### src/rtl/jk_universal_register_pkg.sv
// rtl/jk_universal_register_pkg.sv - mode and JK code constants for jk_universal_register
//
// Package jk_univ_pkg
//   MODE_*  : 3-bit operation select values driven on the mode bus signal
//   JK_*    : {j,k} pair codes understood by jk_bit_cell
package jk_univ_pkg;

    typedef logic [2:0] mode_t;
    typedef logic [1:0] jk_code_t;

    localparam mode_t MODE_HOLD = 3'b000;
    localparam mode_t MODE_JK   = 3'b001;
    localparam mode_t MODE_LOAD = 3'b010;
    localparam mode_t MODE_UP   = 3'b011;
    localparam mode_t MODE_DOWN = 3'b100;
    localparam mode_t MODE_SHL  = 3'b101;
    localparam mode_t MODE_SHR  = 3'b110;
    localparam mode_t MODE_ROTL = 3'b111;

    localparam jk_code_t JK_HOLD = 2'b00;
    localparam jk_code_t JK_CLR  = 2'b01;
    localparam jk_code_t JK_SET  = 2'b10;
    localparam jk_code_t JK_TGL  = 2'b11;

endpackage

### src/rtl/jk_universal_register_if.sv
// rtl/jk_universal_register_if.sv - control/data bus of jk_universal_register
//
// master drives: en, mode, j, k, d, sin_l, sin_r
// master reads : q, qbar, tc, ovf
// slave is the register itself.
interface jk_universal_register_if #(
    parameter int WIDTH = 8
);
    logic             en;
    logic [2:0]       mode;
    logic [WIDTH-1:0] j;
    logic [WIDTH-1:0] k;
    logic [WIDTH-1:0] d;
    logic             sin_l;
    logic             sin_r;
    logic [WIDTH-1:0] q;
    logic [WIDTH-1:0] qbar;
    logic             tc;
    logic             ovf;

    modport master (
        output en, mode, j, k, d, sin_l, sin_r,
        input  q, qbar, tc, ovf
    );

    modport slave (
        input  en, mode, j, k, d, sin_l, sin_r,
        output q, qbar, tc, ovf
    );
endinterface

### src/rtl/jk_universal_register_cell.sv
// rtl/jk_universal_register_cell.sv - single JK bit cell with synchronous active-low clear
//
// Ports: clk, _clr (sync active-low), en_i (update enable), j_i/k_i (JK pair),
//        q_o (bit state). RST_VAL is the value taken on clear.
module jk_bit_cell
    import jk_univ_pkg::*;
#(
    parameter logic RST_VAL = 1'b0
) (
    input  logic clk,
    input  logic _clr,
    input  logic en_i,
    input  logic j_i,
    input  logic k_i,
    output logic q_o
);

    logic q_q;

    always_ff @(posedge clk) begin
        if (!_clr) begin
            q_q <= RST_VAL;
        end else if (en_i) begin
            case ({j_i, k_i})
                JK_SET:  q_q <= 1'b1;
                JK_CLR:  q_q <= 1'b0;
                JK_TGL:  q_q <= ~q_q;
                default: q_q <= q_q;
            endcase
        end
    end

    assign q_o = q_q;

endmodule

### src/rtl/jk_universal_register.sv
// rtl/jk_universal_register.sv - multi-mode register built from JK bit cells
//
// Ports: clk, _clr (sync active-low), bus (slave side of jk_universal_register_if:
//        en, mode, j, k, d, sin_l, sin_r in; q, qbar, tc, ovf out).
module jk_universal_register
    import jk_univ_pkg::*;
#(
    parameter int               WIDTH     = 8,
    parameter int               MODULUS   = 256,
    parameter logic [WIDTH-1:0] RESET_VAL = '0
) (
    input  logic                    clk,
    input  logic                    _clr,
    jk_universal_register_if.slave  bus
);

    // Top count value, truncated to register width.
    localparam logic [WIDTH-1:0] MAX_VAL = WIDTH'(MODULUS - 1);

    logic [WIDTH-1:0] q_q;
    logic [WIDTH-1:0] nxt_d;
    logic [WIDTH-1:0] j_d;
    logic [WIDTH-1:0] k_d;
    logic             tc_w;
    logic             ovf_d;
    logic             ovf_q;

    // Target value for the arithmetic/shift modes.
    always_comb begin
        nxt_d = q_q;
        case (bus.mode)
            MODE_UP:   nxt_d = (q_q >= MAX_VAL) ? '0 : q_q + WIDTH'(1);
            MODE_DOWN: begin
                if (q_q == '0)          nxt_d = MAX_VAL;
                else if (q_q > MAX_VAL) nxt_d = MAX_VAL;
                else                    nxt_d = q_q - WIDTH'(1);
            end
            MODE_SHL:  nxt_d = {q_q[WIDTH-2:0], bus.sin_l};
            MODE_SHR:  nxt_d = {bus.sin_r, q_q[WIDTH-1:1]};
            MODE_ROTL: nxt_d = {q_q[WIDTH-2:0], q_q[WIDTH-1]};
            default:   nxt_d = q_q;
        endcase
    end

    // Map each mode onto per-bit j/k. Computed modes toggle exactly the bits
    // that differ from the target (j=k=1), leaving the rest on hold.
    always_comb begin
        j_d = nxt_d ^ q_q;
        k_d = nxt_d ^ q_q;
        case (bus.mode)
            MODE_JK: begin
                j_d = bus.j;
                k_d = bus.k;
            end
            MODE_LOAD: begin
                j_d = bus.d;
                k_d = ~bus.d;
            end
            default: ;
        endcase
    end

    for (genvar i = 0; i < WIDTH; i++) begin : g_cell
        jk_bit_cell #(
            .RST_VAL (RESET_VAL[i])
        ) u_cell (
            .clk  (clk),
            ._clr (_clr),
            .en_i (bus.en),
            .j_i  (j_d[i]),
            .k_i  (k_d[i]),
            .q_o  (q_q[i])
        );
    end

    assign tc_w  = bus.en & (((bus.mode == MODE_UP)   & (q_q >= MAX_VAL)) |
                             ((bus.mode == MODE_DOWN) & (q_q == '0)));
    // tc already carries en, so a disabled edge clears ovf.
    assign ovf_d = tc_w;

    always_ff @(posedge clk) begin
        if (!_clr) ovf_q <= 1'b0;
        else       ovf_q <= ovf_d;
    end

    assign bus.q    = q_q;
    assign bus.qbar = ~q_q;
    assign bus.tc   = tc_w;
    assign bus.ovf  = ovf_q;

endmodule

### src/flat_wrapper.sv
// flat-port wrapper written by rule: the top's interface ports become plain ports
module jk_universal_register_flat import jk_univ_pkg::*;
#(
    parameter int               WIDTH     = 8,
    parameter int               MODULUS   = 256,
    parameter logic [WIDTH-1:0] RESET_VAL = '0
)
  (clk, _clr, bus_en, bus_mode, bus_j, bus_k, bus_d, bus_sin_l, bus_sin_r, bus_q, bus_qbar, bus_tc, bus_ovf);
  jk_universal_register_if #(.WIDTH(WIDTH)) bus_i ();
  input  logic clk;
  input  logic _clr;
  input wire logic [$bits(bus_i.en)-1:0] bus_en;
  input wire logic [$bits(bus_i.mode)-1:0] bus_mode;
  input wire logic [$bits(bus_i.j)-1:0] bus_j;
  input wire logic [$bits(bus_i.k)-1:0] bus_k;
  input wire logic [$bits(bus_i.d)-1:0] bus_d;
  input wire logic [$bits(bus_i.sin_l)-1:0] bus_sin_l;
  input wire logic [$bits(bus_i.sin_r)-1:0] bus_sin_r;
  output wire logic [$bits(bus_i.q)-1:0] bus_q;
  output wire logic [$bits(bus_i.qbar)-1:0] bus_qbar;
  output wire logic [$bits(bus_i.tc)-1:0] bus_tc;
  output wire logic [$bits(bus_i.ovf)-1:0] bus_ovf;
  assign bus_i.en = bus_en;
  assign bus_i.mode = bus_mode;
  assign bus_i.j = bus_j;
  assign bus_i.k = bus_k;
  assign bus_i.d = bus_d;
  assign bus_i.sin_l = bus_sin_l;
  assign bus_i.sin_r = bus_sin_r;
  assign bus_q = bus_i.q;
  assign bus_qbar = bus_i.qbar;
  assign bus_tc = bus_i.tc;
  assign bus_ovf = bus_i.ovf;
  jk_universal_register #(.WIDTH(WIDTH), .MODULUS(MODULUS), .RESET_VAL(RESET_VAL)) u_core (.clk(clk), ._clr(_clr), .bus(bus_i));
endmodule
### config.mk
export PLATFORM = asap7
export DESIGN_NAME = jk_universal_register_flat
export DESIGN_NICKNAME = d
export VERILOG_FILES = /design/src/rtl/jk_universal_register_pkg.sv /design/src/rtl/jk_universal_register_if.sv /design/src/rtl/jk_universal_register_cell.sv /design/src/rtl/jk_universal_register.sv /design/src/flat_wrapper.sv
export SDC_FILE = /design/constraint.sdc
export NUM_CORES = 1
export LEC_CHECK = 0
export BUFFER_PORTS_ARGS = -buffer_cell BUFx2_ASAP7_75t_R
export CAP_MARGIN = 20
export CORE_MARGIN = 1.2
export CORE_UTILIZATION = 51
export CORNER = WC
export DETAILED_ROUTE_END_ITERATION = 8
export HOLD_SLACK_MARGIN = 10.0
export PLACE_DENSITY = 0.81
export RECOVER_POWER = 50
export SLEW_MARGIN = 25
export SYNTH_ARGS = -nofsm -noshare
export SYNTH_HDL_FRONTEND = slang
export SYNTH_SLANG_ARGS = --single-unit
export TNS_END_PERCENT = 5
### constraint.sdc
# times in ps, capacitances in fF
create_clock -name clk -period 780 [get_ports clk]
set_input_delay 156 -clock clk [delete_from_list [all_inputs] [get_ports clk]]
set_output_delay 156 -clock clk [all_outputs]
set_load 2 [all_outputs]
==> results of run 1 <==
-- kinds of logic (layout without fill, tap and decap cells) --
family / Yosys count / after routing
simple gates: 78 / 78
xor+xnor: 1 / 1
compound gates: 63 / 63
flops: 9 / 9
fa+ha+maj: 1 / 1
buf+inv: 54 / 81
-- state kept, by name, summed over array words and instances (netlist names) --
register,count
u_core.g_cell.u_cell.q_o,8
u_core.bus.ovf,1
-- through the flow --
step	cells	instance area (um^2)	util, %
floorplan	206	21.6	-
global placement	275	24.4	61.1
detailed placement	275	24.4	61.1
CTS	279	24.7	61.8
global route	279	24.7	61.8
finish	279	24.7	61.8
-- layout by cell type (no fill, tap or decap), types with 7 or more instances in the layout --
cell      Yosys  final
BUFx2        22     54
INVx1        27     27
NAND2x1      17     17
AO21x1       14     14
AND2x2       11     11
AND3x1       11     11
OA21x2       10     10
DFFHQNx1      9      9
AND4x1        8      8
NOR2x1        7      7
OR3x1         7      7
OR4x1         7      7
-- where the power goes --
| group | switching, mW | internal [mW] | leakage [nW] |
|---|---|---|---|
| combinational | 0.0125 | 0.0126 | 253 |
| sequential | 0.00268 | 0.0121 | 23.8 |
| clock | 0.00430 | 0.00403 | 3.77 |
| total | 0.0194 | 0.0288 | 280 |
-- synthesized netlist by cell type, drive strengths merged, types with 7 or more instances --
master / number
AND3: 12
AO21: 14
AND2: 11
INV: 27
OR4: 7
OR3: 7
NAND2: 17
BUF: 27
AND4: 8
DFFHQN: 9
OA21: 10
NOR2: 7
-- cell type report --
type,count,area (um^2),share of cell area (%)
sequential,9,2.62,10.6
tap,46,1.34,5.44
inverter,27,1.18,4.79
multi-input combinational,143,15.6,63.2
clock buffer,4,0.292,1.18
timing repair buffer,50,3.65,14.8
-- path summary, 6_finish.rpt --
check                                 to  slack (ps)  cells after the start
max                               bus_tc         148                      5
min          u_core.g_cell[6].u_cell.q_o         137                      2
max reg2reg  u_core.g_cell[7].u_cell.q_o         287                      5
min reg2reg  u_core.g_cell[6].u_cell.q_o         137                      2
-- worst register-to-register path, delay by kind of cell, from the launching register on --
family / cells / stage delay (ps)
AND/OR/NAND/NOR: 5 / 340
flip-flops: 1 / 156
-- metal layers --
layer	share of wire (%)	vias to the layer above	wire length [um]
M5	5.5	0	31
M6	0	0	0
M4	17	36	94
M7	0	-	0
M3	44	230	247
M2	33	1082	188
M1	-	809	-
==> results.md, run 1 <==
- Synth Cell Area: 21.6 um^2
- Post-synth ARST share: 0%
- Die Y: 8.90 um
- Min Hold Slack: 137 ps
- Simple-Gate Fraction of Synth Area: 34.3%
- Die area: 79.2 um^2
- VDD IR-drop max: 0.697 mV
- Compound-Gate Fraction of Synth Area: 36.5%
- Largest area contributor in the netlist: DFFHQNx1
- First-pass GRT wire length: 877 um
- Crit share post-route: 81.0%
- M3 Use GR: 15.9%
- Clock skew: 5.14 ps
- Post-route setup slack: 148 ps
- Vias: 2157
- Critical Path Start: u_core.g_cell[0].u_cell.q_o
- WL final: 562 um
- DRC viols: 0
- Antenna cells: 0
- Top Ports: 50
- FP Rows: 23
- # clock sinks: 9
- Worst-Skew Late Latency: 60 ps
- Crit start category: flip-flop
- WP data arrival: 476 ps
- Core area: 39.9 um^2
- FMAX: 1.58 GHz
- Worst reg2reg startpoint: u_core.g_cell[0].u_cell.q_o
- DRT iter0 DRCs: 95
- Outcome: completed
- XOR/XNOR Fraction of Synth Area: 0.744%
- Crit end category: output pin
- Crit path buffers/inverters: 1
- Post-synth top flop: DFFHQNx1
- M2 GRT Util: 20.4%
- Final global-route overflow total: 0
- M4 GRT Util: 2.10%
- Fraction of layout cells with a size suffix above 1: 38.6%
- Synth-to-Final Area Change: 14.3%
- Register area share after synthesis: 12.2%
- CTS resizes: 0
- Total track usage: 8.60%
- Post-Route Setup TNS: 0 ps
- DP Wirelength: 438 um
- Mean Syn Cell Area: 0.105 um^2
- Total setup buffers inserted after CTS: 0
- Nets: 266
- Final setup violation count: 0
- Pleak: 280 nW
- CP max FO: 17
- MaxCap Viol Count: 0
- Synth Warn #: 1
- Root buffer cell: BUFx2
- Syn nets: 238
- Worst path top cell family by delay: simple AND/OR/NAND/NOR gates
- Die width: 8.90 um
- Vias in the first global route: 1891
- Worst-case clock buffer depth: 2
- Slowest cell on the critical path: DFFHQNx1
- Vias per inst: 7.73
- Post-synth cell types: 36
- Final hold violations: 0
- Hold_sp: u_core.g_cell[6].u_cell.q_o
- Placer Congestion: 0.516
- Worst slew pin tran: 207 ps
- Synth area leaders: DFFHQNx1 (12%), BUFx2 (7.4%), NAND2x1 (6.9%), AO21x1 (5.7%), INVx1 (5.5%)
- Overall power: 0.0485 mW
- Pins Over Slew Limit: 0
- Pre-CTS setup slack: 161 ps
- Port Buf Inserts: 49
- H-Tree Depth: 1
- Hold Crit Class: reg -> reg
- Initial core utilization: 54.0%
- Adder-cell share of the synthesized area: 0.609%
- CTS tree: built
- Worst-path clk slew: 34 ps
- Synthesis-stage register bit count: 9
- CTS buffer count: 3
- Worst endpoint required time: 624 ps
- Hold buffers post-CTS: 0
- Minimum clock period: 632 ps
- Pin count of the biggest net entering global routing: 27
- Crit-path cells: OR5x1 > NOR3x1 > AND4x1 > OA21x2 > BUFx2
- Crit Path Category: reg -> out
- Largest family of logic cells by synthesized area: compound AO/OA/AOI/OAI gates
- Synth Instances: 206
- Area share of the largest cell type after synthesis: 12.2%
- Routed Antenna Nets: 0
- Most Used Layer, Global Route: M2
- Total iterations of the first detailed-routing run: 4
- Wire per inst: 2.01 um
- Slew margin rel.: 35.2%
- Pwr/cell area: 1970 mW/mm^2
- CP peak stage delay: 156 ps
- # fillers: 236
- RSZ-0062 raised after global routing: no
Power figures use the tool's default switching activity.
==> run 2, diff against run 1 <==
==> constraint.sdc (replaced) <==
# times in ps, capacitances in fF
create_clock -name clk -period 660 [get_ports clk]
set_input_delay 132 -clock clk [delete_from_list [all_inputs] [get_ports clk]]
set_output_delay 132 -clock clk [all_outputs]
set_load 2 [all_outputs]
==> run 2 against run 1 <==
Count of clock-buffer cells in the layout did not move. Clock power increased by 16%. Power is 18% higher. Global-route usage hardly changed. Utilization grew 0.95 points. Combinational power up 26%. Highest routed layer unchanged. Routed wire length rose by 0.89%.
==> results.md, run 2 (synthesis results as in run 1) <==
- Most frequent cells in the layout: BUFx2 (58), INVx1 (27), NAND2x1 (17) (was BUFx2 (54), INVx1 (27), NAND2x1 (17))
- Total iterations of the first detailed-routing run: 3 (was 4)
- Clock skew: 3.39 ps (was 5.14 ps)
- Core area: 39.9 um^2 (unchanged)
- Root buffer cell: BUFx2 (unchanged)
- Final hold violations: 0 (unchanged)
- CTS resizes: 0 (unchanged)
- Flop-to-flop setup slack: 204 ps (was 287 ps)
- Total track usage: 8.57% (was 8.60%)
- Total setup buffers inserted after CTS: 0 (unchanged)
- Hold Path Depth: 3 (was 2)
- Pins Over Slew Limit: 0 (unchanged)
- Hold_sp: bus_k[2] (was u_core.g_cell[6].u_cell.q_o)
- Worst-path clk slew: 30 ps (was 34 ps)
- Hold Crit Class: in -> reg (was reg -> reg)
- P_sw: 0.0227 mW (was 0.0194 mW)
- Post-route cell area: 25.0 um^2 (was 24.7 um^2)
- P_int: 0.0343 mW (was 0.0288 mW)
- Crit share post-route: 86.0%
- Routed Antenna Nets: 0 (unchanged)
- MaxCap Viol Count: 0 (unchanged)
- Final setup violation count: 0 (unchanged)
- CP max FO: 10 (was 17)
- Placer Congestion: 0.522 (was 0.516)
- FMAX: 1.76 GHz
- Die Y: 8.90 um (unchanged)
- Antenna cells: 0 (unchanged)
- RSZ-0062 raised after global routing: no (unchanged)
- Vias in the first global route: 1817 (was 1891)
- Post-Place Cell Area: 24.7 um^2 (was 24.4 um^2)
- Wire per inst: 2.00 um (was 2.01 um)
- Post-route setup slack: 92.5 ps (was 148 ps)
- Crit Path Category: reg -> out (unchanged)
- Worst slew pin tran: 128 ps (was 207 ps)
- Hold Crit Endpoint: u_core.g_cell[2].u_cell.q_o (was u_core.g_cell[6].u_cell.q_o)
- Reg power frac: 27.6% (was 30.5%)
- Non-Filler Instances: 284 (was 279)
- Die width: 8.90 um (unchanged)
- Commonest non-fill, non-tap cell in the layout: BUFx2 (unchanged)
- Pwr/cell area: 2290 mW/mm^2 (was 1970 mW/mm^2)
- Worst reg2reg startpoint: u_core.g_cell[2].u_cell.q_o (was u_core.g_cell[0].u_cell.q_o)
- Nets: 271 (was 266)
- Initial core utilization: 54.0% (unchanged)
- # clock sinks: 9 (unchanged)
- Top Ports: 50 (unchanged)
- DRT iter0 DRCs: 51 (was 95)
- VDD IR-drop max: 0.912 mV (was 0.697 mV)
- Vias: 2129 (was 2157)
- Vias per inst: 7.50 (was 7.73)
- Switching Fraction: 39.6% (was 40.1%)
- Combinational share of power: 55.6% (was 52.3%)
- Port Buf Inserts: 49 (unchanged)
- R2R cell count: 5 (unchanged)
- M3 routed WL: 249 um (was 247 um)
- Final global-route overflow total: 0 (unchanged)
- Largest register FFs: 8 (unchanged)
- Crit end category: output pin (unchanged)
- DP Wirelength: 440 um (was 438 um)
- Pleak: 286 nW (was 280 nW)
- DRC viols: 0 (unchanged)
- Die area: 79.2 um^2 (unchanged)
- Crit start category: flip-flop (unchanged)
- Minimum clock period: 568 ps
- Hold buffers post-CTS: 0 (unchanged)
- Pre-CTS setup slack: 107 ps (was 161 ps)
- Outcome: completed (unchanged)
- CTS buffer count: 3 (unchanged)
- Worst-Skew Late Latency: 58 ps (was 60 ps)
- WL final: 567 um (was 562 um)
- Fraction of layout cells with a size suffix above 1: 39.9% (was 38.6%)
- Slew margin rel.: 60.1% (was 35.2%)
- Min Hold Slack: 125 ps (was 137 ps)
- M4 WL: 83 um (was 94 um)
- WL M2: 206 um (was 188 um)
- First-pass GRT wire length: 870 um (was 877 um)
- WP data arrival: 436 ps (was 476 ps)
- Post-Route Setup TNS: 0 ps (unchanged)
- Worst-case clock buffer depth: 2 (unchanged)
- CTS tree: built (unchanged)
- FP Rows: 23 (unchanged)
- Pin count of the biggest net entering global routing: 26 (was 27)
- Synth-to-Final Area Change: 16.1% (was 14.3%)
- Worst r2r dst: u_core.g_cell[7].u_cell.q_o (unchanged)
- Placed Cells incl. Taps: 280 (was 275)
- Worst endpoint required time: 528 ps (was 624 ps)
- H-Tree Depth: 1 (unchanged)
- Clock network power share: 16.8% (was 17.2%)
## run 2: power by group through the flow
stage	logic [mW]	registers, mW	clock network (mW)
final	0.0319	0.0158	0.00965
after detailed placement	0.0316	0.0162	0
after global routing	0.0333	0.0159	0.0101
after floorplan	0.0261	0.0164	0
after CTS	0.0317	0.0158	0.00947
after global placement	0.0315	0.0162	0
## run 2: per-stage QoR
step	util (%)	power [mW]
global route	62.7	0.0593
CTS	62.7	0.0570
finish	62.7	0.0574
detailed placement	62.0	0.0479
floorplan	-	0.0425
global placement	62.0	0.0477
## run 2: worst max path at each step
| stage | startpoint | endpoint | slack (ps) | depth (start not counted) |
|---|---|---|---|---|
| after global placement | bus_mode[1] | bus_tc | 113 | 6 |
| after global routing | u_core.g_cell[2].u_cell.q_o | bus_tc | 80 | 5 |
| after CTS | u_core.g_cell[2].u_cell.q_o | bus_tc | 95 | 5 |
| final | u_core.g_cell[2].u_cell.q_o | bus_tc | 92 | 5 |
| after floorplan | u_core.g_cell[0].u_cell.q_o | bus_tc | 176 | 5 |
| after detailed placement | bus_mode[1] | bus_tc | 107 | 6 |
## run 2: worst max-delay path: stages, from the launching register on
cell and delay, ps:
DFFHQNx1 123, OR5x1 106, NOR3x1 32, AND4x1 49, OA21x2 34, BUFx2 32
## run 2: layer usage
metal  part of all wire [%]  global-route usage [%]  vias to the layer above
M7                        0                       0                        -
M6                        0                       0                        0
M5                      4.9                    3.61                        0
M4                       15                    2.73                       29
M3                       44                    15.5                      190
M2                       36                    20.0                     1091
M1                        -                       -                      819
## run 2: area by class of cell
cell class / instances / area (um^2)
clock buffer: 4 / 0.292
fill: 249 / 14.9
inverter: 27 / 1.18
multi-input combinational: 143 / 15.6
sequential: 9 / 2.62
tap: 46 / 1.34
timing repair buffer: 55 / 4.02
==> run 3, diff against run 2 <==
--- a/config.mk
+++ b/config.mk
@@ -8,11 +8,11 @@
 export BUFFER_PORTS_ARGS = -buffer_cell BUFx2_ASAP7_75t_R
 export CAP_MARGIN = 20
 export CORE_MARGIN = 1.2
-export CORE_UTILIZATION = 51
+export CORE_UTILIZATION = 48
 export CORNER = WC
 export DETAILED_ROUTE_END_ITERATION = 8
 export HOLD_SLACK_MARGIN = 10.0
-export PLACE_DENSITY = 0.81
+export PLACE_DENSITY = 0.8
 export RECOVER_POWER = 50
 export SLEW_MARGIN = 25
 export SYNTH_ARGS = -nofsm -noshare
==> constraint.sdc (replaced) <==
# times in ps, capacitances in fF
create_clock -name clk -period 520 [get_ports clk]
set_input_delay 104 -clock clk [delete_from_list [all_inputs] [get_ports clk]]
set_output_delay 104 -clock clk [all_outputs]
set_load 2 [all_outputs]
==> run 3 against run 2 <==
Combinational power rose by 31%. Critical path type unchanged. Largest power group unchanged. Routed wire length fell by 0.18%. Non-clock buffer count rose by 4. Clock power rose by 23%. Power rose by 27%.
==> results.md, run 3 (synthesis results as in run 1) <==
- Max Used Layer: M5 (unchanged)
- VDD IR-drop max: 0.667 mV (was 0.912 mV)
- Vias in the first global route: 1962 (was 1817)
- Port Buf Inserts: 49 (unchanged)
- DRC viols: 0 (unchanged)
- First-pass GRT wire length: 905 um (was 870 um)
- Pin count of the biggest net entering global routing: 26 (unchanged)
- Crit end category: output pin (unchanged)
- FP Rows: 24 (was 23)
- Synth-to-Final Area Change: 18.0% (was 16.1%)
- Fraction of layout cells with a size suffix above 1: 41.3% (was 39.9%)
- DRT iter0 DRCs: 52 (was 51)
- Core area: 43.0 um^2 (was 39.9 um^2)
- Worst endpoint required time: 416 ps (was 528 ps)
- Die width: 9.10 um (was 8.90 um)
- Worst-case clock buffer depth: 2 (unchanged)
- Die area: 82.8 um^2 (was 79.2 um^2)
- Worst-Skew Late Latency: 58 ps (about the same)
- Placed Cells incl. Taps: 286 (was 280)
- CTS tree: built (unchanged)
- Final global-route overflow total: 0 (unchanged)
- Worst-path clk slew: 31 ps (was 30 ps)
- Pwr/cell area: 2870 mW/mm^2 (was 2290 mW/mm^2)
- Minimum clock period: 503 ps
- Final hold violations: 0 (unchanged)
- WP data arrival: 399 ps (was 436 ps)
- H-Tree Depth: 1 (unchanged)
- Worst slew pin tran: 112 ps (was 128 ps)
- Min Hold Slack: 100 ps (was 125 ps)
- # clock sinks: 9 (unchanged)
- Initial core utilization: 50.1% (was 54.0%)
- Post-Route Setup TNS: 0 ps (unchanged)
- Crit share post-route: 96.7%
- FMAX: 1.99 GHz
- WL M2: 194 um (was 206 um)
- Slew margin rel.: 64.9% (was 60.1%)
- M4 WL: 82 um (was 83 um)
- Die Y: 9.10 um (was 8.90 um)
- Post-route cell area: 25.4 um^2 (was 25.0 um^2)
- Routed Antenna Nets: 0 (unchanged)
- Crit Path Category: reg -> out (unchanged)
- MaxCap Viol Count: 0 (unchanged)
- Non-Filler Instances: 290 (was 284)
- Wire per inst: 1.95 um (was 2.00 um)
- M3 routed WL: 261 um (was 249 um)
- Top Ports: 50 (unchanged)
- Final setup violation count: 0 (unchanged)
- Placer Congestion: 0.546 (was 0.522)
- CP max FO: 9 (was 10)
- Hold buffers post-CTS: 0 (unchanged)
- WL final: 566 um (was 567 um)
- Largest register FFs: 8 (unchanged)
- DP Wirelength: 455 um (was 440 um)
- Post-Place Cell Area: 25.1 um^2 (was 24.7 um^2)
- Hold Crit Class: in -> reg (unchanged)
- Clock skew: 4.31 ps (was 3.39 ps)
- Commonest non-fill, non-tap cell in the layout: BUFx2 (unchanged)
- Total track usage: 8.56% (was 8.57%)
- Nets: 275 (was 271)
- CTS buffer count: 3 (unchanged)
- Antenna cells: 0 (unchanged)
- Most frequent cells in the layout: BUFx2 (61), INVx1 (27), NAND2x1 (17) (was BUFx2 (58), INVx1 (27), NAND2x1 (17))
- # fillers: 273 (was 249)
- Vias: 2155 (was 2129)
- Pins Over Slew Limit: 0 (unchanged)
- Outcome: completed (unchanged)
- Overall power: 0.0731 mW (was 0.0574 mW)
- Vias per inst: 7.43 (was 7.50)
- Crit start category: flip-flop (unchanged)
- Pleak: 292 nW (was 286 nW)
- Total iterations of the first detailed-routing run: 4 (was 3)
- RSZ-0062 raised after global routing: no (unchanged)
- Root buffer cell: BUFx2 (unchanged)
==> run 3: changes by cell type in the layout (fill, tap and decap cells not counted) <==
cell,previous run,this run
AND3x1,11,10
AND3x2,1,2
BUFx2,58,61
BUFx5,0,1
==> run 3: critical path, cell delays in order (launching register included) <==
cell      delay [ps]
DFFHQNx1          83
BUFx2             51
AND3x2            58
AND4x1            52
AND2x2            33
OA21x2            32
BUFx2             32
==> run 3: metrics by stage <==
step	utilization [%]	worst slack, ps
6_report	59.1	17.3
2_1_floorplan	-	64.0
5_1_grt	59.1	2.75
3_5_place_dp	58.4	61.1
3_3_place_gp	58.4	65.0
4_1_cts	59.1	12.6
==> run 3: power by group <==
part	internal, mW	leakage (nW)	total (mW)	switching, mW
clock	0.00605	3.77	0.0119	0.00586
combinational	0.0199	265	0.0417	0.0216
sequential	0.0182	23.8	0.0195	0.00129
==> run 3: path summary, 6_finish.rpt <==
| path | startpoint | endpoint | slack, ps | cells past startpoint |
|---|---|---|---|---|
| setup / recovery | u_core.g_cell[2].u_cell.q_o | bus_tc | 17 | 6 |
| hold / removal | _clr | u_core.bus.ovf | 100 | 2 |
| setup reg to reg | u_core.g_cell[0].u_cell.q_o | u_core.g_cell[3].u_cell.q_o | 90 | 6 |
| hold reg to reg | u_core.g_cell[6].u_cell.q_o | u_core.g_cell[6].u_cell.q_o | 136 | 2 |
==> run 3: per-layer routing <==
| metal | vias to the layer above | GRT usage (%) |
|---|---|---|
| M1 | 827 | - |
| M2 | 1112 | 19.9 |
| M3 | 185 | 16.9 |
| M4 | 31 | 1.73 |
| M5 | 0 | 2.71 |
| M6 | 0 | 0 |
| M7 | - | 0 |
==> run 3: repair_timing <==
action / 4_1_cts / 5_1_grt
setup buffers: 0 / 0
gates resized for setup: 0 / 1
endpoints found under the setup margin: 0 / 1
==> run 3: cell type report <==
type	instances	area, um^2	area share [%]
Tap cell	48	1.40	5.50
Inverter	27	1.18	4.64
Timing Repair Buffer	59	4.36	17.1
Multi-Input combinational cell	143	15.6	61.3
Clock buffer	4	0.292	1.15
Sequential cell	9	2.62	10.3
